$ cat config.mk
export PLATFORM = ihp-sg13g2
export DESIGN_NAME = cpu_control_unit_flat
export DESIGN_NICKNAME = d
export VERILOG_FILES = /design/src/rtl/cpu_control_unit_if.sv /design/src/rtl/cpu_control_unit.sv /design/src/flat_wrapper.sv
export SDC_FILE = /design/constraint.sdc
export NUM_CORES = 1
export LEC_CHECK = 0
export BUFFER_PORTS_ARGS = -buffer_cell sg13g2_buf_2
export CORE_MARGIN = 20
export CORE_UTILIZATION = 45
export CTS_BUF_LIST = sg13g2_buf_8
export CTS_CLUSTER_DIAMETER = 80
export CTS_CLUSTER_SIZE = 6
export DETAILED_ROUTE_END_ITERATION = 8
export PLACE_DENSITY = 0.77
export RECOVER_POWER = 25
export SLEW_MARGIN = 0
export SYNTH_ARGS = -nofsm -noshare
export SYNTH_HDL_FRONTEND = slang
export SYNTH_SLANG_ARGS = --single-unit
$ cat constraint.sdc
create_clock -name clk -period 1.04 [get_ports clk]
set_input_delay 0.052 -clock clk [delete_from_list [all_inputs] [get_ports clk]]
set_output_delay 0.052 -clock clk [all_outputs]
set_load 0.005 [all_outputs]
$ cat src/rtl/cpu_control_unit_if.sv
// Bus bundle between the control unit, the instruction memory and the ALU.
// Handshake: the master raises imem_req while fetching; imem_rdata is
// consumed on the first rising edge where imem_req and imem_valid are both
// high. imem_valid is ignored while imem_req is low. The ALU half is a
// plain combinational loop: alu_a/alu_b/alu_op out, alu_result back.
interface cpu_control_unit_if #(
    parameter int WIDTH    = 16,
    parameter int PC_WIDTH = 8
);
    logic                imem_req;
    logic [PC_WIDTH-1:0] imem_addr;
    logic [15:0]         imem_rdata;
    logic                imem_valid;
    logic [WIDTH-1:0]    alu_a;
    logic [WIDTH-1:0]    alu_b;
    logic [1:0]          alu_op;
    logic [WIDTH-1:0]    alu_result;

    modport master (
        output imem_req, imem_addr, alu_a, alu_b, alu_op,
        input  imem_rdata, imem_valid, alu_result
    );

    modport slave (
        input  imem_req, imem_addr, alu_a, alu_b, alu_op,
        output imem_rdata, imem_valid, alu_result
    );
endinterface

$ cat src/rtl/cpu_control_unit.sv
// Multi-cycle fetch/decode/execute/writeback controller for the 16-bit core.
// Owns the PC and a 4-entry register file, fetches over the bus interface,
// drives the ALU and writes its result back.
// Optional macro CTRL_TRACE_EN adds retire_valid/retire_pc/retire_instr.
// dbg_state exposes the FSM: 0 IDLE, 1 FETCH, 2 DECODE, 3 EXECUTE,
// 4 WRITEBACK, 5 HALT.
module cpu_control_unit #(
    parameter int WIDTH    = 16,
    parameter int PC_WIDTH = 8
) (
    input  logic                 clk,
    input  logic                 rst,
    input  logic                 start,
    cpu_control_unit_if.master   bus,
    output logic                 busy,
    output logic                 halted,
    output logic                 illegal,
    input  logic [1:0]           dbg_sel,
    output logic [WIDTH-1:0]     dbg_data,
    output logic [2:0]           dbg_state
`ifdef CTRL_TRACE_EN
    ,
    output logic                 retire_valid,
    output logic [PC_WIDTH-1:0]  retire_pc,
    output logic [15:0]          retire_instr
`endif
);

    typedef enum logic [2:0] {
        S_IDLE      = 3'd0,
        S_FETCH     = 3'd1,
        S_DECODE    = 3'd2,
        S_EXECUTE   = 3'd3,
        S_WRITEBACK = 3'd4,
        S_HALT      = 3'd5
    } state_t;

    state_t              state;
    logic [PC_WIDTH-1:0] pc;
    logic [15:0]         ir;
    logic [WIDTH-1:0]    result;
    logic                wr_en;
    logic [WIDTH-1:0]    regs [4];

    logic [3:0] op;
    logic [1:0] rd;
    logic [1:0] rs1;
    logic [1:0] rs2;
    logic [7:0] imm8;

    assign op   = ir[15:12];
    assign rd   = ir[11:10];
    assign rs1  = ir[9:8];
    assign rs2  = ir[7:6];
    assign imm8 = ir[7:0];

    assign bus.imem_addr = pc;
    assign dbg_data      = regs[dbg_sel];
    assign dbg_state     = state;

    // Main FSM: sequencing, register file, PC and all registered outputs.
    always_ff @(posedge clk) begin
        if (rst) begin
            state        <= S_IDLE;
            pc           <= '0;
            ir           <= '0;
            result       <= '0;
            wr_en        <= 1'b0;
            for (int i = 0; i < 4; i++) regs[i] <= '0;
            bus.alu_a    <= '0;
            bus.alu_b    <= '0;
            bus.alu_op   <= 2'b00;
            bus.imem_req <= 1'b0;
            busy         <= 1'b0;
            halted       <= 1'b0;
            illegal      <= 1'b0;
        end else begin
            case (state)
                S_IDLE: begin
                    if (start) begin
                        state        <= S_FETCH;
                        bus.imem_req <= 1'b1;
                        busy         <= 1'b1;
                    end
                end
                S_FETCH: begin
                    if (bus.imem_valid) begin
                        ir           <= bus.imem_rdata;
                        state        <= S_DECODE;
                        bus.imem_req <= 1'b0;
                    end
                end
                S_DECODE: begin
                    case (op)
                        4'h0, 4'h1, 4'h2, 4'h3: begin
                            bus.alu_a  <= regs[rs1];
                            bus.alu_b  <= regs[rs2];
                            bus.alu_op <= op[1:0];
                            wr_en      <= 1'b1;
                            state      <= S_EXECUTE;
                        end
                        4'h4: begin
                            bus.alu_a  <= {{(WIDTH-8){1'b0}}, imm8};
                            bus.alu_b  <= '0;
                            bus.alu_op <= 2'b00;
                            wr_en      <= 1'b1;
                            state      <= S_EXECUTE;
                        end
                        4'h5: begin
                            state  <= S_HALT;
                            busy   <= 1'b0;
                            halted <= 1'b1;
                        end
                        4'h6: begin
                            wr_en <= 1'b0;
                            state <= S_WRITEBACK;
                        end
                        default: begin
                            wr_en   <= 1'b0;
                            illegal <= 1'b1;
                            state   <= S_WRITEBACK;
                        end
                    endcase
                end
                S_EXECUTE: begin
                    result <= bus.alu_result;
                    state  <= S_WRITEBACK;
                end
                S_WRITEBACK: begin
                    if (wr_en) regs[rd] <= result;
                    pc           <= pc + PC_WIDTH'(1);
                    state        <= S_FETCH;
                    bus.imem_req <= 1'b1;
                end
                S_HALT: begin
                    state <= S_HALT;
                end
                default: begin
                    state <= S_IDLE;
                end
            endcase
        end
    end

`ifdef CTRL_TRACE_EN
    // Retire trace: pulse during WRITEBACK, or during the DECODE that halts.
    always_ff @(posedge clk) begin
        if (rst) begin
            retire_valid <= 1'b0;
            retire_pc    <= '0;
            retire_instr <= '0;
        end else begin
            retire_valid <= 1'b0;
            if (state == S_FETCH && bus.imem_valid &&
                bus.imem_rdata[15:12] == 4'h5) begin
                retire_valid <= 1'b1;
                retire_pc    <= pc;
                retire_instr <= bus.imem_rdata;
            end else if (state == S_EXECUTE ||
                         (state == S_DECODE && op >= 4'h6)) begin
                retire_valid <= 1'b1;
                retire_pc    <= pc;
                retire_instr <= ir;
            end
        end
    end
`endif

endmodule

$ cat src/flat_wrapper.sv
// flat-port wrapper written by rule: the top's interface ports become plain ports
module cpu_control_unit_flat 
#(
    parameter int WIDTH    = 16,
    parameter int PC_WIDTH = 8
)
  (clk, rst, start, busy, halted, illegal, dbg_sel, dbg_data, dbg_state, bus_imem_req, bus_imem_addr, bus_alu_a, bus_alu_b, bus_alu_op, bus_imem_rdata, bus_imem_valid, bus_alu_result);
  cpu_control_unit_if #(.WIDTH(WIDTH), .PC_WIDTH(PC_WIDTH)) bus_i ();
  input  logic clk;
  input  logic rst;
  input  logic start;
  output logic busy;
  output logic halted;
  output logic illegal;
  input  logic [1:0] dbg_sel;
  output logic [WIDTH-1:0] dbg_data;
  output logic [2:0] dbg_state;
  output wire logic [$bits(bus_i.imem_req)-1:0] bus_imem_req;
  output wire logic [$bits(bus_i.imem_addr)-1:0] bus_imem_addr;
  output wire logic [$bits(bus_i.alu_a)-1:0] bus_alu_a;
  output wire logic [$bits(bus_i.alu_b)-1:0] bus_alu_b;
  output wire logic [$bits(bus_i.alu_op)-1:0] bus_alu_op;
  input wire logic [$bits(bus_i.imem_rdata)-1:0] bus_imem_rdata;
  input wire logic [$bits(bus_i.imem_valid)-1:0] bus_imem_valid;
  input wire logic [$bits(bus_i.alu_result)-1:0] bus_alu_result;
  assign bus_imem_req = bus_i.imem_req;
  assign bus_imem_addr = bus_i.imem_addr;
  assign bus_alu_a = bus_i.alu_a;
  assign bus_alu_b = bus_i.alu_b;
  assign bus_alu_op = bus_i.alu_op;
  assign bus_i.imem_rdata = bus_imem_rdata;
  assign bus_i.imem_valid = bus_imem_valid;
  assign bus_i.alu_result = bus_alu_result;
  cpu_control_unit #(.WIDTH(WIDTH), .PC_WIDTH(PC_WIDTH)) u_core (.clk(clk), .rst(rst), .start(start), .bus(bus_i), .busy(busy), .halted(halted), .illegal(illegal), .dbg_sel(dbg_sel), .dbg_data(dbg_data), .dbg_state(dbg_state));
endmodule
Yosys cells after proc, flatten, opt, wreduce, memory -nomap -nowiden
Memory sizes are Yosys's and may differ from the RTL's. A register that Yosys moved wholly into a read port is not among the register bits.
Cells that the tools add are included.
Widths: inputs -> output; s select.
- memories kept: 1
- register bits after elaboration: 82
- bits in read-only memories: 0
- RAM bits: 64
- bits in latches: 0
- multiplexer cells: 26
- bitwise logic cells: 2
- equal/unequal tests: 14
- multipliers: 0
- shift-type cells: 0
- divide/modulo/power cells: 0
- magnitude comparators: 0
- reduce and logical (&&, ||, !) cells: 17
- add/subtract/negate cells: 1
- memory list (name ; depth ; bits a word ; rd ports ; clocked after memory_dff ; wr ports ; RTL line ; RTL):
    u_core.regs ; 4 ; 16 ; 3 ; 2 ; 4 ; cpu_control_unit.sv:43 ; logic [WIDTH-1:0] regs [4];
- operators with widths (kind ; number):
    $pmux 16 s2 ; 2
    $pmux 3 s6 ; 1
    $mux 16 ; 1
    $reduce_or 16->1 ; 1
    $eq 4x3->1 const B ; 3
    $reduce_and 2->1 ; 6
    $mux 1 ; 10
    $mux 2 ; 5
    $add 8x1->8 const B ; 1
    $eq 4x2->1 const B ; 2
    $reduce_or 7->1 ; 1
    $eq 3x2->1 const B ; 2
    $eq 3x3->1 const B ; 2
    $mux 3 ; 2
    $pmux 3 s2 ; 1
    $reduce_and 3->1 ; 2
    $reduce_or 5->1 ; 1
    $eq 4x1->1 const B ; 1
    $logic_not 4->1 ; 1
    $ne 2x2->1 const B ; 2
    $pmux 1 s2 ; 2
    $pmux 2 s2 ; 1
    $reduce_bool 2->1 ; 2
    $reduce_or 4->1 ; 1
    other kinds (6) ; 7

Logic depth before layout (Yosys ltp)
Gate-level depths: netlist (run 1).
- depth in word-level cells: 6
- gate-level depth with buffers: 7

Worst setup path before layout (run 1)
No wires, ideal clock.
- path type: reg-to-reg
- start point: register u_core.state[1], in the netlist u_core.dbg_state[1]
- end point: register, netlist name u_core.bus.alu_b[2]
- arrival time: 0.895 ns
- path buffers: 2
- data required time: 0.918 ns
- setup slack: 0.022 ns
- cell stages (with the launch flop): 7
- library setup time: 0.122 ns
- cells stage by stage: dfrbpq_1 -> buf_16 -> nand2b_2 -> nor4_2 -> buf_8 -> a22oi_1 -> nor2_1
- cells in the longest elaborated chain, start to end: 2
- ends and longest elaborated chain (what ; RTL line ; RTL):
    start, declared ; cpu_control_unit.sv:38 ; state_t state;
    start signal, assigned ; cpu_control_unit.sv:64 ; state <= S_IDLE;
    start signal, assigned ; cpu_control_unit.sv:81 ; state <= S_FETCH;
    start signal, assigned ; cpu_control_unit.sv:89 ; state <= S_DECODE;
    $eq 3x2->1 ; cpu_control_unit.sv:78 ; case (state)
    $reduce_and 2->1 (no source line) ; n/a ;
No other way between the ends.
A chain may end at the register's enable or synchronous reset.

==> results of run 1 <==
sequential cells by signal (all words and copies together) (netlist names), named ones only:
signal,flops
u_core.bus.imem_req,1
u_core.illegal,1
u_core.wr_en,1
u_core.busy,1
u_core.bus.imem_addr,8
u_core.ir,16
u_core.regs,64
u_core.bus.alu_a,16
u_core.dbg_state,3
u_core.halted,1
u_core.bus.alu_op,2
u_core.result,16
u_core.bus.alu_b,16
worst max-delay path: cells and delay by family, from the launching register on:
kind                   cells  cell delay [ps]
AO/OA/AOI/OAI              1               50
flip-flops                 1              210
AND/OR/NAND/NOR            3              270
buffers and inverters      4              430
layer usage:
metal	vias up	track usage (%)
Metal1	3401	-
Metal5	-	0
Metal4	9	0.0648
Metal3	203	13.0
Metal2	2988	19.6
cell usage in the layout, fill, tap and decap left out, types with 4 or more instances in the layout:
master	synthesis	routed
sg13g2_nand4_1	6	6
sg13g2_nor2_1	41	41
sg13g2_dlygate4sd3_1	0	33
sg13g2_a22oi_1	26	26
sg13g2_a21oi_2	0	48
sg13g2_nor3_1	4	4
sg13g2_buf_1	21	101
sg13g2_tiehi	1	150
sg13g2_inv_1	7	17
sg13g2_and4_2	0	4
sg13g2_nand2b_1	8	8
sg13g2_a221oi_1	8	8
sg13g2_o21ai_1	6	6
sg13g2_buf_4	11	9
sg13g2_nand2_2	0	66
sg13g2_nand2_1	199	133
sg13g2_dfrbpq_1	150	145
sg13g2_xnor2_1	5	5
sg13g2_buf_2	15	99
sg13g2_mux4_1	48	48
sg13g2_buf_8	12	83
sg13g2_a21oi_1	114	66
sg13g2_nor4_2	2	4
sg13g2_dfrbpq_2	0	5
sg13g2_nor2b_1	6	5
worst min path at each step:
stage                       from                        end  slack (ps)  cells after the start
3_5_place_dp   bus_imem_rdata[0]  u_core.ir[0]$_SDFFE_PP0P_         220                      3
3_3_place_gp   bus_imem_rdata[0]  u_core.ir[0]$_SDFFE_PP0P_         220                      3
2_1_floorplan  bus_imem_rdata[0]  u_core.ir[0]$_SDFFE_PP0P_         150                      2
6_report                     rst  u_core.ir[7]$_SDFFE_PP0P_          50                      3
5_1_grt                      rst  u_core.ir[7]$_SDFFE_PP0P_          40                      3
4_1_cts                      rst  u_core.ir[7]$_SDFFE_PP0P_          30                      3
cells by family after synthesis:
logic type             synth area share, %
AO/OA/AOI/OAI                         10.6
XOR/XNOR                             0.714
buffers and inverters                 7.74
flip-flops                            51.7
multiplexers                          13.1
other                               0.0510
AND/OR/NAND/NOR                       16.1
where the power goes:
part | switching [mW] | internal, mW
combinational | 0.416 | 0.503
clock | 1.85 | 3.47
sequential | 0.0535 | 7.95
total | 2.32 | 11.9
stage by stage:
step                cell area [sq um]  setup TNS (ps)  std cells
floorplan                       15300               0        877
global placement                16500           -1230       1041
detailed placement              16500           -1290       1042
CTS                             18300           -15.0       1136
global route                    19100           -6350       1146
finish                          19100           -1290       1146
final cells by class:
class | count | area [sq um]
fillers | 1451 | 11700
flip-flops and latches | 150 | 7360
multi-input cells | 503 | 6310
repair buffers | 277 | 3150
clock buffers | 49 | 1160
tie cells | 150 | 1090
clock inverters | 10 | 54.4
inverters | 7 | 38.1
timing repair:
action                                  4_1_cts  5_1_grt
setup buffers                                 2       11
gates resized for setup                      17      152
endpoints found under the setup margin       86      124
pin swaps                                     5       65
gates cloned                                  0        0
hold buffers                                 33        0
hold endpoints to repair                     37        0
==> run summary, run 1 <==
DRC violation count after routing - 0
Synth Flop Type - sg13g2_dfrbpq_1
Length of routed wiring on Metal2 - 16,100 um
Global placer's final weighted congestion - 0.500
Tot GR Track Use - 7.98%
Tightest slew margin relative to the limit - 90.1%
Maximum fanout along the worst path - 8
Top post-synthesis cells by area - sg13g2_dfrbpq_1 (52%), sg13g2_mux4_1 (13%), sg13g2_nand2_1 (10%)
End point of the critical path - u_core.regs[0][10]$_SDFFCE_PN0P_
Max-fanout violation count - 1
Start-to-end type of the worst setup path - flip-flop to flip-flop
Final max-slew violation count - 0
Cell at the root of the clock tree - sg13g2_buf_8
Outcome - complete, but fails checks
DIE HEIGHT - 218 um
Hold slack final - 45.1 ps
Worst-case clock skew - 6.41 ps
Worst path arrival time - 1260 ps
GRT overflow - 0
Overall Power - 14.2 mW
Horizontal die dimension - 218 um
Antenna violations before repair - 0
Dpl hpwl - 22,500 um
Routed length on Metal3 - 13,100 um
Number of buffers added on ports - 102
Start point of the critical path - u_core.dbg_state[0]$_SDFFE_PP0P_
Worst reg2reg setup slack - -50 ps
DR vias - 6,601
Total power divided by cell area - 744 mW/mm^2
Cell type with the largest total area after synthesis - sg13g2_dfrbpq_1
Crit path launch type - flip-flop
Num CTS Buffers - 49
Core occupancy in the finished layout - 62.0%
Peak per-stage delay on the critical path - 210 ps
Final critical delay including setup and external delays - 1090 ps
Post-synthesis cell type count - 35
First-pass GRT wire length - 44,600 um
Syn Area/Cell - 19.5 sq um
Detailed router's first-iteration violation count - 334
Max capacitance violation total - 0
Transition time of the tightest slew-check pin - 249 ps
Synth top area share - 51.7%
Antenna cells - 0
Endpoint required time on the critical path - 1210 ps
Most Frequent Cell on Critical Path - sg13g2_buf_8
Max layer used - Metal5
Max clock buf depth - 3
Via count of the first global-routing pass - 6,667
Per-cell via count in the routed design - 5.76
Synth-to-layout area growth - 34.6%
Site Rows - 46
Endpoint of the worst register-to-register path - u_core.regs[0][10]$_SDFFCE_PN0P_
Synthesized instance count - 728
Maximum level of the CTS H-tree - 5
Average detailed-routed wire length per instance - 26.6 um
Type of element capturing the critical path - flip-flop
Maximum number of pins on one net before global-route repair - 17
R2R depth - 8
Number of register bits inferred by synthesis - 150
Final setup vio count - 52
Fmax achieved - 0.917 GHz
Hold violation total from the final report - 0
YS warnings - 1
Post-synthesis instance area - 0.0142 sq mm
Library cell contributing the largest single delay on the critical path - sg13g2_dfrbpq_2
Highest ir drop seen on vdd - 11.6 mV
Worst setup slack after layout - -50.3 ps
# Taps - 0
Clock transition at the registers of the reported paths - 30 ps
Insertion delay to the later sink of the worst-skew pair - 300 ps
Share of cells above drive strength 1 - 28.6%
Total I/O pin count - 103
RR Startpoint - u_core.dbg_state[0]$_SDFFE_PP0P_
Total length of routed wires - 30,500 um
Final net count - 1,176
Unrepaired setup endpoints after global routing - true
Effective utilization at floorplan - 46.1%
Kind of path behind the tightest hold check - input pin to flip-flop
P_leak - 879 nW
Detail Route Metal4 WL - 1180 um
Critical path cell sequence - nor2_2 > buf_8 > buf_1 > nand4_1 > buf_2 > buf_8 > nand2_2 > a21oi_2
1st-pass router iterations - 5
CTS tree - done
Detail Route Antenna Nets - 0
Most common cell in the netlist - sg13g2_nand2_1
Leading post-synthesis cells by instance count - sg13g2_nand2_1 (199), sg13g2_dfrbpq_1 (150), sg13g2_a21oi_1 (114)
Failing checks - fanout limit, setup timing
Num Clock Sinks - 150
Pre-CTS worst setup slack - -57.3 ps
Area of the placeable core - 0.0309 sq mm
Final clock period utilization by the worst path - 105%
Sequential-to-total area share from yosys stat - 51.7%
Overall die area - 0.0474 sq mm
Note: power is estimated with default switching activity, not from simulation.
==> inputs of run 2 (changes only) <==
Settings changed: CORE_UTILIZATION 45 to 54, PLACE_DENSITY 0.77 to 0.89, REMOVE_ABC_BUFFERS set to 1.
==> run summary, run 2 (synthesis gave the netlist of run 1 again) <==
Outcome - complete, but fails checks (unchanged)
Failing checks - fanout limit, setup timing (unchanged)
Endpoint required time on the critical path - 1220 ps (was 1210 ps)
Maximum level of the CTS H-tree - 5 (unchanged)
Clock transition at the registers of the reported paths - 30 ps (about the same)
Register with the most flip-flops - u_core.regs (unchanged)
Proportion of power drawn by flip-flops and latches - 54.8% (was 56.2%)
Per-cell via count in the routed design - 7.08 (was 5.76)
Worst path arrival time - 1470 ps (was 1260 ps)
Maximum fanout along the worst path - 8 (unchanged)
Post-route setup TNS - -8940 ps (was -1290 ps)
Total power divided by cell area - 753 mW/mm^2 (was 744 mW/mm^2)
Total I/O pin count - 103 (unchanged)
Tot GR Track Use - 12.0% (was 7.98%)
CTS tree - done (unchanged)
1st-pass router iterations - 5 (unchanged)
Transition time of the tightest slew-check pin - 257 ps (was 249 ps)
Flip-flop count of the largest register, all copies and words added - 64 (unchanged)
Post-detailed-placement cell area - 0.0164 sq mm (was 0.0165 sq mm)
Insertion delay to the later sink of the worst-skew pair - 310 ps (was 300 ps)
Type of element capturing the critical path - flip-flop (unchanged)
Worst-case clock skew - 7.18 ps (was 6.41 ps)
DRC violation count after routing - 0 (unchanged)
Antenna violations before repair - 0 (unchanged)
Worst setup slack after layout - -260 ps (was -50.3 ps)
P_leak - 569 nW (was 879 nW)
Critical path cell sequence - o21ai_1 > nand3b_1 > buf_1 > buf_8 > buf_8 > a22oi_1 > nor2_1 (was nor2_2 > buf_8 > buf_1 > nand4_1 > buf_2 > buf_8 > nand2_2 > a21oi_2)
Horizontal die dimension - 202 um (was 218 um)
Clk network pwr share - 37.8% (was 37.3%)
Overall die area - 0.0409 sq mm (was 0.0474 sq mm)
Part of the power in combinational logic - 7.4% (was 6.5%)
Start-to-end type of the worst setup path - flip-flop to flip-flop (unchanged)
Max clock buf depth - 3 (unchanged)
Switching power of the nets - 2.66 mW (was 2.32 mW)
Sw Share - 18.2% (was 16.3%)
Total length of routed wires - 44,500 um (was 30,500 um)
Unrepaired setup endpoints after global routing - true (unchanged)
Crit path launch type - flip-flop (unchanged)
Synth-to-layout area growth - 36.5% (was 34.6%)
Hold violation total from the final report - 0 (unchanged)
Cell area after layout - 0.0194 sq mm (was 0.0191 sq mm)
R2R depth - 7 (was 8)
Detail Route Antenna Nets - 0 (unchanged)
Library cell contributing the largest single delay on the critical path - sg13g2_nand3b_1 (was sg13g2_dfrbpq_2)
Num Clock Sinks - 150 (unchanged)
Cell at the root of the clock tree - sg13g2_buf_8 (unchanged)
Cell Int Power - 12.0 mW (was 11.9 mW)
Global placer's final weighted congestion - 0.526 (was 0.500)
Final max-slew violation count - 0 (unchanged)
Peak per-stage delay on the critical path - 230 ps (was 210 ps)
Number of buffers added on ports - 102 (unchanged)
GRT overflow - 0 (unchanged)
Effective utilization at floorplan - 55.4% (was 46.1%)
Share of cells above drive strength 1 - 32.1% (was 28.6%)
Antenna cells - 0 (unchanged)
Final clock period utilization by the worst path - 125% (was 105%)
Core occupancy in the finished layout - 75.6% (was 62.0%)
Fmax achieved - 0.769 GHz (was 0.917 GHz)
Area of the placeable core - 0.0257 sq mm (was 0.0309 sq mm)
Count of cells along the worst hold path - 4 (was 3)
Average detailed-routed wire length per instance - 38.8 um (was 26.6 um)
Highest ir drop seen on vdd - 10.3 mV (was 11.6 mV)
First-pass GRT wire length - 55,700 um (was 44,600 um)
Tightest slew margin relative to the limit - 89.7% (was 90.1%)
Highest-count cells in the layout ignoring fill and taps - sg13g2_tiehi (150), sg13g2_dfrbpq_1 (143), sg13g2_nand2_1 (124) (was sg13g2_tiehi (150), sg13g2_dfrbpq_1 (145), sg13g2_nand2_1 (133))
Most common library cell in the layout ignoring fill and taps - sg13g2_tiehi (unchanged)
Final net count - 1,175 (was 1,176)
Site Rows - 42 (was 46)
DIE HEIGHT - 202 um (was 218 um)
Maximum number of pins on one net before global-route repair - 17 (unchanged)
Via count of the first global-routing pass - 7,221 (was 6,667)
Final setup vio count - 104 (was 52)
Num CTS Buffers - 49 (unchanged)
Kind of path behind the tightest hold check - input pin to flip-flop (unchanged)
Max capacitance violation total - 0 (unchanged)
Most Frequent Cell on Critical Path - sg13g2_buf_8 (unchanged)
# Taps - 0 (unchanged)
Dpl hpwl - 23,000 um (was 22,500 um)
DR vias - 8,101 (was 6,601)
Final critical delay including setup and external delays - 1300 ps (was 1090 ps)
Detailed router's first-iteration violation count - 993 (was 334)
Max-fanout violation count - 1 (unchanged)
run 2: final timing paths:
kind | start | to | slack, ps
setup / recovery | u_core.ir[12]$_SDFFE_PP0P_ | u_core.bus.alu_a[8]$_SDFFE_PP0P_ | -260
hold / removal | start | u_core.busy$_SDFFE_PP0P_ | 50
setup reg to reg | u_core.ir[12]$_SDFFE_PP0P_ | u_core.bus.alu_a[8]$_SDFFE_PP0P_ | -260
hold reg to reg | u_core.illegal$_SDFFE_PP0P_ | u_core.illegal$_SDFFE_PP0P_ | 290
run 2: area by class of cell:
cell class	instances	area, sq um
Fill cell	911	6260
Clock inverter	10	54.4
Sequential cell	150	7360
Timing Repair Buffer	276	3290
Multi-Input combinational cell	503	6430
Clock buffer	49	1160
Inverter	7	38.1
Tie cell	150	1090
run 2: critical path, delay by kind of cell, from the launching register on:
| kind | cells | cell delay, ps |
|---|---|---|
| AOI/OAI and AO/OA | 2 | 320 |
| and+or+nand+nor | 2 | 310 |
| buffers and inverters | 3 | 310 |
| DFF | 1 | 200 |
run 2: repair_timing:
action	4_1_cts	5_1_grt
setup buffers	5	26
endpoints found under the setup margin	96	129
endpoints found under the hold margin	36	0
hold buffers	33	0
pin swaps	4	58
gates resized for setup	26	185
run 2: metrics by stage:
stage               cells  hold slack [ps]  power [mW]  setup WS, ps
floorplan             810              105        8.46          -698
global placement     1024              223        8.83          7.03
detailed placement   1024              228        8.85         -52.3
CTS                  1121             15.9        14.2        0.0469
global route         1145             30.7        14.9          -259
finish               1145             49.9        14.6          -260
run 2: power groups by stage:
stage | Combinational [mW] | Sequential [mW] | Clock [mW]
floorplan | 0.378 | 8.08 | 0
global placement | 0.775 | 8.06 | 0
detailed placement | 0.789 | 8.06 | 0
CTS | 0.899 | 8.00 | 5.33
global route | 1.13 | 8.01 | 5.72
finish | 1.08 | 8.01 | 5.53
run 2: layer usage:
metal / GRT usage [%] / vias up / wire, um / share of wire [%]
Metal1: - / 3398 / - / -
Metal2: 32.2 / 3904 / 21300 / 48
Metal3: 16.1 / 765 / 16700 / 38
Metal4: 1.62 / 34 / 6260 / 14
Metal5: 0 / - / 157 / 0.35
